File: src/rtl/mem_port_arbiter.sv
// rtl/mem_port_arbiter.sv - round-robin arbiter sharing one memory port between core (C) and DMA (D)
module mem_port_arbiter #(
   parameter int AW        = 32,
   parameter int DW        = 32,
   parameter int MAX_BURST = 8
) (
   input  logic          clk,
   input  logic          reset,
   input  logic          c_req,
   input  logic          c_we,
   input  logic [AW-1:0] c_addr,
   input  logic [DW-1:0] c_wdata,
   output logic          c_gnt,
   output logic          c_stall,
   input  logic          d_req,
   input  logic          d_we,
   input  logic [AW-1:0] d_addr,
   input  logic [DW-1:0] d_wdata,
   output logic          d_gnt,
   output logic [DW-1:0] rdata,
   output logic          mem_we,
   output logic [AW-1:0] mem_addr,
   output logic [DW-1:0] mem_wdata,
   input  logic [DW-1:0] mem_rdata
);

   localparam int CW = $clog2(MAX_BURST);
   localparam logic [CW-1:0] CNT_MAX = CW'(MAX_BURST - 1);

   typedef enum logic [1:0] {IDLE, GNT_C, GNT_D} state_t;

   state_t        r_state;
   state_t        w_next;
   logic [CW-1:0] r_cnt;
   logic          r_last_d;   // 1 = DMA was granted most recently
   logic          w_cnt_max;

   assign w_cnt_max = (r_cnt == CNT_MAX);

   always_ff @(posedge clk) begin
      if (!reset) begin
         r_state  <= IDLE;
         r_cnt    <= '0;
         r_last_d <= 1'b1;
      end else begin
         r_state <= w_next;
         if (w_next != r_state)
            r_cnt <= '0;
         else if (!w_cnt_max)
            r_cnt <= r_cnt + CW'(1);
         if (w_next == GNT_C && r_state != GNT_C)
            r_last_d <= 1'b0;
         else if (w_next == GNT_D && r_state != GNT_D)
            r_last_d <= 1'b1;
      end
   end

   always_comb begin
      w_next = r_state;
      case (r_state)
         IDLE: begin
            if (c_req && d_req)
               w_next = r_last_d ? GNT_C : GNT_D;
            else if (c_req)
               w_next = GNT_C;
            else if (d_req)
               w_next = GNT_D;
         end
         GNT_C: begin
            if (!c_req)
               w_next = d_req ? GNT_D : IDLE;
            else if (d_req && w_cnt_max)
               w_next = GNT_D;
         end
         GNT_D: begin
            if (!d_req)
               w_next = c_req ? GNT_C : IDLE;
            else if (c_req && w_cnt_max)
               w_next = GNT_C;
         end
         default: w_next = IDLE;
      endcase
   end

   assign c_gnt   = (r_state == GNT_C);
   assign d_gnt   = (r_state == GNT_D);
   assign c_stall = c_req & ~c_gnt;
   assign rdata   = mem_rdata;

   // Write enable is gated by reset so a mid-burst reset suppresses the write immediately
   always_comb begin
      mem_we    = 1'b0;
      mem_addr  = '0;
      mem_wdata = '0;
      case (r_state)
         GNT_C: begin
            mem_addr  = c_addr;
            mem_wdata = c_wdata;
            mem_we    = c_we & c_req & reset;
         end
         GNT_D: begin
            mem_addr  = d_addr;
            mem_wdata = d_wdata;
            mem_we    = d_we & d_req & reset;
         end
         default: ;
      endcase
   end

endmodule
File: config.mk
export PLATFORM = ihp-sg13g2
export DESIGN_NAME = mem_port_arbiter
export DESIGN_NICKNAME = d
export VERILOG_FILES = /design/src/rtl/mem_port_arbiter.sv
export SDC_FILE = /design/constraint.sdc
export NUM_CORES = 1
export LEC_CHECK = 0
export BUFFER_PORTS_ARGS = -buffer_cell sg13g2_buf_4
export CORE_MARGIN = 30
export CORE_UTILIZATION = 27
export CTS_BUF_LIST = sg13g2_buf_4
export DETAILED_ROUTE_END_ITERATION = 16
export PLACE_DENSITY = 0.88
export RECOVER_POWER = 50
export SETUP_SLACK_MARGIN = 0.15
export SYNTH_ARGS = -nofsm -noshare
export SYNTH_HDL_FRONTEND = slang
export SYNTH_SLANG_ARGS = --single-unit
File: constraint.sdc
create_clock -name clk -period 0.8 [get_ports clk]
set_input_delay 0.12 -clock clk [delete_from_list [all_inputs] [get_ports clk]]
set_output_delay 0.12 -clock clk [all_outputs]
set_load 0.03 [all_outputs]
File: ihp-sg13g2_excerpts/config.mk
# Excerpt of ihp-sg13g2/config.mk
# A value set with ?= is a default, which the design's own settings replace.
export DONT_USE_CELLS += \
sg13g2_lgcp_1 \
sg13g2_sighold \
sg13g2_slgcp_1 \
sg13g2_dfrbp_2
export IO_PLACER_V ?= Metal2
export IO_PLACER_H ?= Metal3
export MIN_ROUTING_LAYER    ?= Metal2
export MAX_ROUTING_LAYER    ?= Metal5
File: ihp-sg13g2_excerpts/tech.lef
# Excerpt of ihp-sg13g2/lef/sg13g2_tech.lef
LAYER Metal2
  TYPE ROUTING ;
  DIRECTION VERTICAL ;
  PITCH 0.48 ;
  WIDTH 0.20 ;
END Metal2
LAYER Metal3
  TYPE ROUTING ;
  DIRECTION HORIZONTAL ;
  PITCH 0.42 ;
  WIDTH 0.20 ;
END Metal3
LAYER Metal4
  TYPE ROUTING ;
  DIRECTION VERTICAL ;
  PITCH 0.48 ;
  WIDTH 0.20 ;
END Metal4
LAYER Metal5
  TYPE ROUTING ;
  DIRECTION HORIZONTAL ;
  PITCH 0.42 ;
  WIDTH 0.20 ;
END Metal5
# Excerpt of ihp-sg13g2/lef/sg13g2_stdcell.lef
SITE CoreSite
  CLASS CORE ;
  SIZE 0.48 BY 3.78 ;
END CoreSite
File: ihp-sg13g2_excerpts/setRC.tcl
# Excerpt of ihp-sg13g2/setRC.tcl
# Resistance in kohm and capacitance in pF, per um of wire. Final timing uses extracted values instead.
set_layer_rc -layer Metal2 -resistance 2.53519E-03 -capacitance 1.69121E-04
set_layer_rc -layer Metal3 -resistance 1.54329E-03 -capacitance 1.82832E-04
set_layer_rc -layer Metal4 -resistance 6.31424E-04 -capacitance 1.66454E-04
set_layer_rc -layer Metal5 -resistance 6.84051E-04 -capacitance 8.57431E-05
set_wire_rc -signal -resistance 2.07259E-03 -capacitance 1.73072E-04
set_wire_rc -clock -resistance 2.48603E-03 -capacitance 1.44812E-04
File: ihp-sg13g2_excerpts/cells.lib
/* Parts of the Liberty data used for synthesis and timing (excerpt, values as in the source). It
   holds, for a selection of cell families, the type with the most instances after synthesis. It
   also covers part of the worst setup path after synthesis. Some of that path's arcs have their
   delay table, with only the index points near the path's slews and loads. The other tables are
   samples, cut to their first index points. Other cells, attributes and tables are omitted. */
/* ihp-sg13g2/lib/sg13g2_stdcell_typ_1p20V_25C.lib */
library (sg13g2_stdcell_typ_1p20V_25C) {
  delay_model : table_lookup;
  capacitive_load_unit (1,pf);
  leakage_power_unit : "1pW";
  time_unit : "1ns";
  voltage_unit : "1V";
  nom_temperature : 25;
  nom_voltage : 1.2;
  operating_conditions (sg13g2_stdcell_typ_1p20V_25C) {
    process : 1;
    temperature : 25;
    voltage : 1.2;
  }
  power_lut_template (POWER_7x7ds1) {
    variable_1 : input_transition_time;
    variable_2 : total_output_net_capacitance;
  }
  lu_table_template (TIMING_DELAY_7x7ds1) {
    variable_1 : input_net_transition;
    variable_2 : total_output_net_capacitance;
  }
  cell (sg13g2_a21oi_1) {
    area : 9.072;
    pin (Y) {
      direction : "output";
      function : "!((A1*A2)+B1)";
      timing () {
        related_pin : "A2";
        timing_sense : negative_unate;
        timing_type : combinational;
        cell_rise (TIMING_DELAY_7x7ds1) {
          index_1 ("0.0186, 0.0966, 0.174");
          index_2 ("0.0234, 0.039");
          values ( \
            "0.186451, 0.276798", \
            "0.219637, 0.310125", \
            "0.247476, 0.338835" \
          );
        }
      }
    }
    pin (A1) {
      direction : "input";
      capacitance : 0.00301392;
    }
    pin (A2) {
      direction : "input";
      capacitance : 0.00304949;
    }
    pin (B1) {
      direction : "input";
      capacitance : 0.00287829;
    }
  }
  cell (sg13g2_a22oi_1) {
    area : 10.8486;
    cell_leakage_power : 138.865;
    pin (Y) {
      direction : "output";
      function : "!((A1*A2)+(B1*B2))";
      internal_power () {
        related_pin : "B2";
        rise_power (POWER_7x7ds1) {
          index_1 ("0.0186, 0.0966, 0.174");
          index_2 ("0.001, 0.0234");
          values ( \
            "0.00281697, 0.00308297", \
            "0.0025287, 0.00283682", \
            "0.00258575, 0.00281569" \
          );
        }
      }
    }
    pin (A1) {
      direction : "input";
      capacitance : 0.00310361;
    }
    pin (A2) {
      direction : "input";
      capacitance : 0.00309569;
    }
    pin (B1) {
      direction : "input";
      capacitance : 0.00303787;
    }
    pin (B2) {
      direction : "input";
      capacitance : 0.00301539;
    }
  }
  cell (sg13g2_buf_1) {
    area : 7.2576;
    cell_leakage_power : 110.317;
    pin (X) {
      direction : "output";
      function : "A";
    }
    pin (A) {
      direction : "input";
      capacitance : 0.00226339;
    }
  }
  cell (sg13g2_buf_8) {
    area : 23.5872;
    pin (X) {
      direction : "output";
      function : "A";
      timing () {
        related_pin : "A";
        timing_sense : positive_unate;
        timing_type : combinational;
        cell_rise (TIMING_DELAY_7x7ds1) {
          index_1 ("0.0186, 0.0966");
          index_2 ("0.001, 0.1872");
          values ( \
            "0.0558704, 0.128711", \
            "0.0936785, 0.167695" \
          );
        }
      }
    }
    pin (A) {
      direction : "input";
      capacitance : 0.00856578;
    }
  }
  cell (sg13g2_dfrbpq_1) {
    area : 48.9888;
    cell_leakage_power : 510.516;
    pin (Q) {
      direction : "output";
      function : "IQ";
      timing () {
        related_pin : "CLK";
        timing_sense : non_unate;
        timing_type : rising_edge;
        cell_rise (TIMING_DELAY_7x7ds1) {
          index_1 ("0.0186, 0.0966");
          index_2 ("0.001, 0.0234");
          values ( \
            "0.156312, 0.221556", \
            "0.193883, 0.259702" \
          );
        }
      }
    }
    pin (CLK) {
      direction : "input";
      capacitance : 0.00276968;
    }
    pin (D) {
      direction : "input";
      capacitance : 0.00141962;
    }
    pin (RESET_B) {
      direction : "input";
      capacitance : 0.00508666;
    }
    ff (IQ,IQN) {
      clear : "RESET_B'";
      clocked_on : "CLK";
      next_state : "D";
    }
  }
  cell (sg13g2_inv_1) {
    area : 5.4432;
    cell_leakage_power : 63.0032;
    pin (Y) {
      direction : "output";
      function : "!(A)";
    }
    pin (A) {
      direction : "input";
      capacitance : 0.00286745;
    }
  }
  cell (sg13g2_nand3_1) {
    area : 9.072;
    pin (Y) {
      direction : "output";
      function : "!(A*B*C)";
      timing () {
        related_pin : "C";
        timing_sense : negative_unate;
        timing_type : combinational;
        cell_fall (TIMING_DELAY_7x7ds1) {
          index_1 ("0.0186, 0.0966, 0.174");
          index_2 ("0.001, 0.0234, 0.039");
          values ( \
            "0.0571511, 0.192513, 0.285443", \
            "0.0828929, 0.223763, 0.317191", \
            "0.099889, 0.250183, 0.344842" \
          );
        }
      }
    }
    pin (A) {
      direction : "input";
      capacitance : 0.00287977;
    }
    pin (B) {
      direction : "input";
      capacitance : 0.00300949;
    }
    pin (C) {
      direction : "input";
      capacitance : 0.00297917;
    }
  }
  cell (sg13g2_nor2b_1) {
    area : 9.072;
    pin (Y) {
      direction : "output";
      function : "!(A+!B_N)";
      timing () {
        related_pin : "B_N";
        timing_sense : positive_unate;
        timing_type : combinational;
        cell_rise (TIMING_DELAY_7x7ds1) {
          index_1 ("0.0186, 0.0966");
          index_2 ("0.001, 0.0234");
          values ( \
            "0.0718906, 0.203199", \
            "0.105429, 0.236985" \
          );
        }
      }
    }
    pin (A) {
      direction : "input";
      capacitance : 0.00292348;
    }
    pin (B_N) {
      direction : "input";
      capacitance : 0.00226593;
    }
  }
  cell (sg13g2_o21ai_1) {
    area : 9.072;
    cell_leakage_power : 126.64;
    pin (Y) {
      direction : "output";
      function : "!((A1+A2)*B1)";
    }
    pin (A1) {
      direction : "input";
      capacitance : 0.00337155;
    }
    pin (A2) {
      direction : "input";
      capacitance : 0.0033406;
    }
    pin (B1) {
      direction : "input";
      capacitance : 0.00320963;
    }
  }
}
==> After elaboration in Yosys (flattened, before gate mapping) <==
Index checks and enable logic that the tools add are counted.
{ "classes": {"n_addsub": 1, "n_mul": 0, "div_mod_pow": 0, "magnitude_cmp": 0, "eq_ne": 8, "n_shift": 0, "muxes": 16, "bitwise_logic": 7, "n_reduce_logical": 8} }
{ "ops": {"columns": ["cell", "count"], "rows": [
  ["32-bit case mux with 2 select lines", 2],
  ["2-bit two-way mux", 9],
  ["2-bit case mux with 3 select lines", 1],
  ["1-bit AND", 5],
  ["1-bit logical AND", 5],
  ["2-bit by 1-bit equality test with 1-bit output, second input constant", 2],
  ["2-bit equality test, second input constant", 2],
  ["3-bit by 1-bit adder with 3-bit output, second input constant", 1],
  ["3-bit equality test, second input constant", 1],
  ["1-bit two-way mux", 3],
  ["2-bit zero test", 1],
  ["2-bit by 1-bit inequality test with 1-bit output, second input constant", 1],
  ["2-bit inequality test", 1],
  ["2-bit inequality test, second input constant", 1],
  ["1-bit NOT", 2],
  ["1-bit case mux with 2 select lines", 1],
  ["2-bit nonzero test", 1],
  ["2-bit OR reduction", 1]
]} }
{ "word_totals": {"ff_bits": 6, "latchBits": 0, "mem_bits_rw": 0, "mem_bits_ro": 0, "in_bits": 166, "out_inout_bits": 100, "elab_cells": 43, "n_memories": 0} }

==> Depth between registers and ports, before layout <==
{ "depth": {"word_depth": 9, "ltp_mapped": 6, "mapped_depth_nobuf": 4} }

==> Least setup slack after synthesis <==
Ideal clock, no wire load.
{ "synth_path": {"path_kind": "register to output", "start": "register r_state[0]", "end": "output mem_we", "arrival_time_ns": 0.809, "required_time_ns": 0.680, "path_slack_ns": -0.129, "path_stages_with_launch": 6, "path_buffers": 2, "path_cell_list": "dfrbpq_1 -> nor2b_1 -> buf_2 -> buf_8 -> nand3_1 -> a21oi_1"} }
{ "synth_via": {"elab_chain_len": 2, "word_cells_on_any_way": 3, "classes_between": "2 x eq/ne; 1 x mux"} }
{ "synth_rtl": {"columns": ["element", "line", "source"], "rows": [
  ["start: declaration", "32", "state_t r_state;"],
  ["start signal: assignment", "46", "r_state <= w_next;"],
  ["2-bit equality test or 2-bit by 1-bit equality test with 1-bit output (tied branches)", "95", "case (r_state)"],
  ["1-bit case mux with 2 select lines *", "95", null],
  ["end: declaration", "21", "output logic mem_we,"]
]} }
Every way passes the cells marked *; elsewhere a longest branch is shown, timed or not.

==> Final worst setup path <==
{ "layout_path": {"start": "register r_state[1]", "end": "output mem_wdata[3]"} }
{ "layout_via": {"elab_chain_len": 2, "word_cells_on_any_way": 3, "classes_between": "2 x eq/ne; 1 x mux"} }
{ "layout_rtl": {"columns": ["element", "line", "source"], "rows": [
  ["2-bit equality test or 2-bit by 1-bit equality test with 1-bit output (tied branches)", "95", null],
  ["32-bit case mux with 2 select lines *", "95", null],
  ["end: declaration", "23", "output logic [DW-1:0] mem_wdata,"]
]} }
Marked as above.

==> Use of the excerpt's cells after synthesis <==
{ "synth_cells_by_type": {"columns": ["cell_type", "count", "total_area_um2"], "rows": [
  ["inv_1", 67, 364.7],
  ["a22oi_1", 66, 716.0],
  ["buf_1", 34, 246.8],
  ["o21ai_1", 7, 63.5],
  ["dfrbpq_1", 6, 293.9],
  ["a21oi_1", 6, 54.4],
  ["nand3_1", 5, 45.4],
  ["buf_8", 4, 94.3],
  ["nor2b_1", 1, 9.1],
  ["types not in the excerpt (14)", 30, 377.4],
  ["all cells", 226, 2265.5]
]} }

==> Worst setup path after synthesis, arc by arc <==
Ideal clock, no wire load.
{ "synth_path_start": {"path_kind": "register to output", "launch_clock_arrival_ns": 0.0000} }
{ "synth_path_arcs": {"columns": ["cell_type", "pins", "edges", "in_slew_ns", "load_cap_pF", "arc_delay_ns", "t_out_ns"], "rows": [
  ["dfrbpq_1", "CLK to Q", "rise to rise", 0.0000, 0.0196, 0.2015, 0.2015],
  ["nor2b_1", "B_N to Y", "rise to rise", 0.0887, 0.0027, 0.1118, 0.3133],
  ["buf_2", "A to X", "rise to rise", 0.0462, 0.0167, 0.0935, 0.4068],
  ["buf_8", "A to X", "rise to rise", 0.0464, 0.0481, 0.0879, 0.4946],
  ["nand3_1", "C to Y", "rise to fall", 0.0382, 0.0030, 0.0759, 0.5705],
  ["a21oi_1", "A2 to Y", "fall to rise", 0.0509, 0.0300, 0.2385, 0.8090]
]} }
{ "synth_capture": {"arrival_time_ns": 0.8090, "required_time_ns": 0.6800, "path_slack_ns": -0.1290} }

==> summary.txt <==
Floorplanning
  • Starting Density: 27.4%
  • Core area: 8270 µm²
  • I/O Pins: 266
  • Row count: 24
  • Tapcells: 0
  • Die Wd: 152 µm
  • Die Y: 152 µm
  • Die footprint: 23000 µm²

Power
  • Register share of total power: 18.1%
  • VDD IR-drop max: 8.59 mV
  • Clk network pwr share: 9.4%
  • Switching part of the total: 33.1%
  • Sw Pwr: 0.000791 W
  • Combinational share of power: 72.5%
  • Power, Total: 0.00239 W
  • Leak Pwr: 233 nW
  • PD cells: 376 nW/µm²
  • Internal: 0.00160 W

Synth
  • Synth Register Bits: 6
  • Syn. warnings: 1
  • Yosys cell types: 23
  • Yosys stat area: 2270 µm²
  • Seq/Total Area, Yosys: 13.0%
  • Cell count after synthesis: 226
  • Cell Area, Synth: 2270 µm²
  • Post-Syn Area per Cell: 10.0 µm²

Finish
  • Multi-input gate area in the final layout: 1110 µm²
  • Layout net count: 600
  • Sequential cell area: 303 µm²
  • Most common cell after layout, fill and taps aside: buf_4
  • Post-layout util: 76.8%
  • Final Non-Filler Cells: 433
  • Antenna Cells: 0
  • Most frequent cells in the layout: buf_4, buf_8, a22oi_1
  • Synthesis-to-layout area growth: 180%
  • Share of layout cells above drive strength 1: 73.0%
  • FILL cells: 332

Clock network
  • Num CTS Buffers: 3
  • Clock root buffer: buf_4
  • Clk sinks: 6
  • H-tree depth: 1
  • Clock Tree Buf Depth: 2
  • Worst-Skew Late Latency: 160 ps
  • Clock-pin slew of the registers on the worst-case setup and hold paths: 40 ps
  • TritonCTS clock tree: built

Route
  • Vias per cell: 5.24
  • Residual DRC: 0
  • Uppermost routed layer: Metal5
  • Pre-Repair DR Iteration Count: 4
  • Routed WL: 15.9 mm
  • Metal2 WL: 8.25 mm
  • DR vias: 2267
  • Metal3 WL: 7.22 mm
  • Drt initial violations: 163
  • Metal4 wire length: 390 µm
  • Antenna viol nets, final: 0
  • Drt wl/cell: 36.7 µm

Global route
  • Initial antenna violation count: 0
  • Overall Global Routing Usage: 8.84%
  • Vias in the first global route: 2243
  • First-pass GRT wire length: 21.5 mm
  • Largest net degree at the start of global routing: 9
  • Grt total ovfl: 0

Status
  • Failing checks: negative setup slack
  • Status: finished with violations

Critical path
  • R2r setup slk: -130 ps
  • CP Data Required Time: 680 ps
  • Worst Path Max Fanout: 8
  • CP Class: flop to output port
  • WP data arrival: 1010 ps
  • Setup crit start kind: flop
  • Crit. End Element: output port

Place
  • DP Cell Count: 420
  • RePlAce Congestion: 0.654
  • I/O Buffers: 201
  • Hpwl dp: 13.3 mm

STA
  • Slew HR: 93.0%
  • Unrepaired setup endpoints after global routing: true
  • Setup TNS: -19510 ps
  • Max Fclk: 886 MHz
  • Period utilisation layout: 141%
  • Post-route worst setup slack: -329 ps
  • Final setup fails: 73
  • Hold Vio Cnt, Final: 0
  • Post-layout minimum cycle time: 1130 ps
  • Max-fanout violation count: 0
  • Post-Route Skew: 4.42 ps
  • Max Transition Viols Final: 0
  • Actual slew at the worst max-slew pin: 175 ps

Hold path
  • Hold Crit Class: input port to flop

Job
  • Reported max-cap violation count: 0
cell families after synthesis:
kind of cell           count (synthesis)  synth area share [%]
buffers and inverters                116                  38.6
AO/OA/AOI/OAI                         81                  37.9
flip-flops                             6                  13.0
AND/OR/NAND/NOR                       22                  10.2
other                                  1                 0.320
layer usage:
metal | track usage [%] | up-vias
Metal5 | 0 | -
Metal4 | 0.0774 | 2
Metal3 | 14.0 | 64
Metal2 | 22.2 | 1056
Metal1 | - | 1145
Yosys cell counts (all sizes together):
cell	n	area share [%]
tiehi	1	0.32
inv	67	16
nor2	5	1.6
o21ai	7	2.8
and3	1	0.56
buf	49	23
dfrbpq	6	13
and4	2	1.4
a21oi	6	2.4
nand2b	1	0.40
nor2b	2	0.96
and2	1	0.40
nand3b	4	2.2
a22oi	66	32
nand3	5	2.0
or4	1	0.64
a21o	2	1.1
area by class of cell:
cell class / count / share of cell area (%)
clock buffer: 3 / 0.686
clock inverter: 1 / 0.0857
inverter: 67 / 7.54
multi-input combinational: 103 / 17.5
sequential: 6 / 4.77
tie: 6 / 0.686
timing repair buffer: 247 / 68.8
stage by stage:
step	setup WS (ps)	instance area (µm²)	hold slack, ps
after floorplan	-18.8	2460	219
after global placement	-148	5240	240
after detailed placement	-195	5240	240
after CTS	-305	6140	136
after global routing	-389	6350	142
final	-329	6350	138
timing repair:
item	in CTS	in global routing
setup endpoints to repair	74	74
hold buffers	0	0
pin swaps	59	32
gates resized for setup	92	17
hold endpoints to repair	0	0
setup buffers	6	3
sequential cells by signal, summed over array words and instances, names as in the netlist:
signal,count
r_last_d,1
r_cnt,3
r_state,2
final timing paths:
path / from / end / cells after the start
max: r_state[1]$_SDFF_PN0_ / mem_wdata[3] / 7
min: reset / r_state[0]$_SDFF_PN0_ / 2
max reg2reg: r_state[1]$_SDFF_PN0_ / r_cnt[1]$_SDFFE_PP0N_ / 6
min reg2reg: r_cnt[2]$_SDFFE_PP0N_ / r_cnt[2]$_SDFFE_PP0N_ / 2
critical path, cell delays in order, from the launching register on:
cell and delay (ps):
dfrbpq_2 190, buf_1 70, nor2b_2 100, buf_8 120, buf_4 110, a22oi_1 90
inv_1 70, buf_8 90
power groups by stage:
stage / Sequential [W] / Clock [W] / Combinational [W]
floorplan: 0.000437 / 0 / 0.000683
global placement: 0.000435 / 0 / 0.00129
detailed placement: 0.000436 / 0 / 0.00132
CTS: 0.000432 / 0.000227 / 0.00164
global route: 0.000434 / 0.000241 / 0.00181
finish: 0.000432 / 0.000224 / 0.00173
Power figures use the tool's default switching activity.
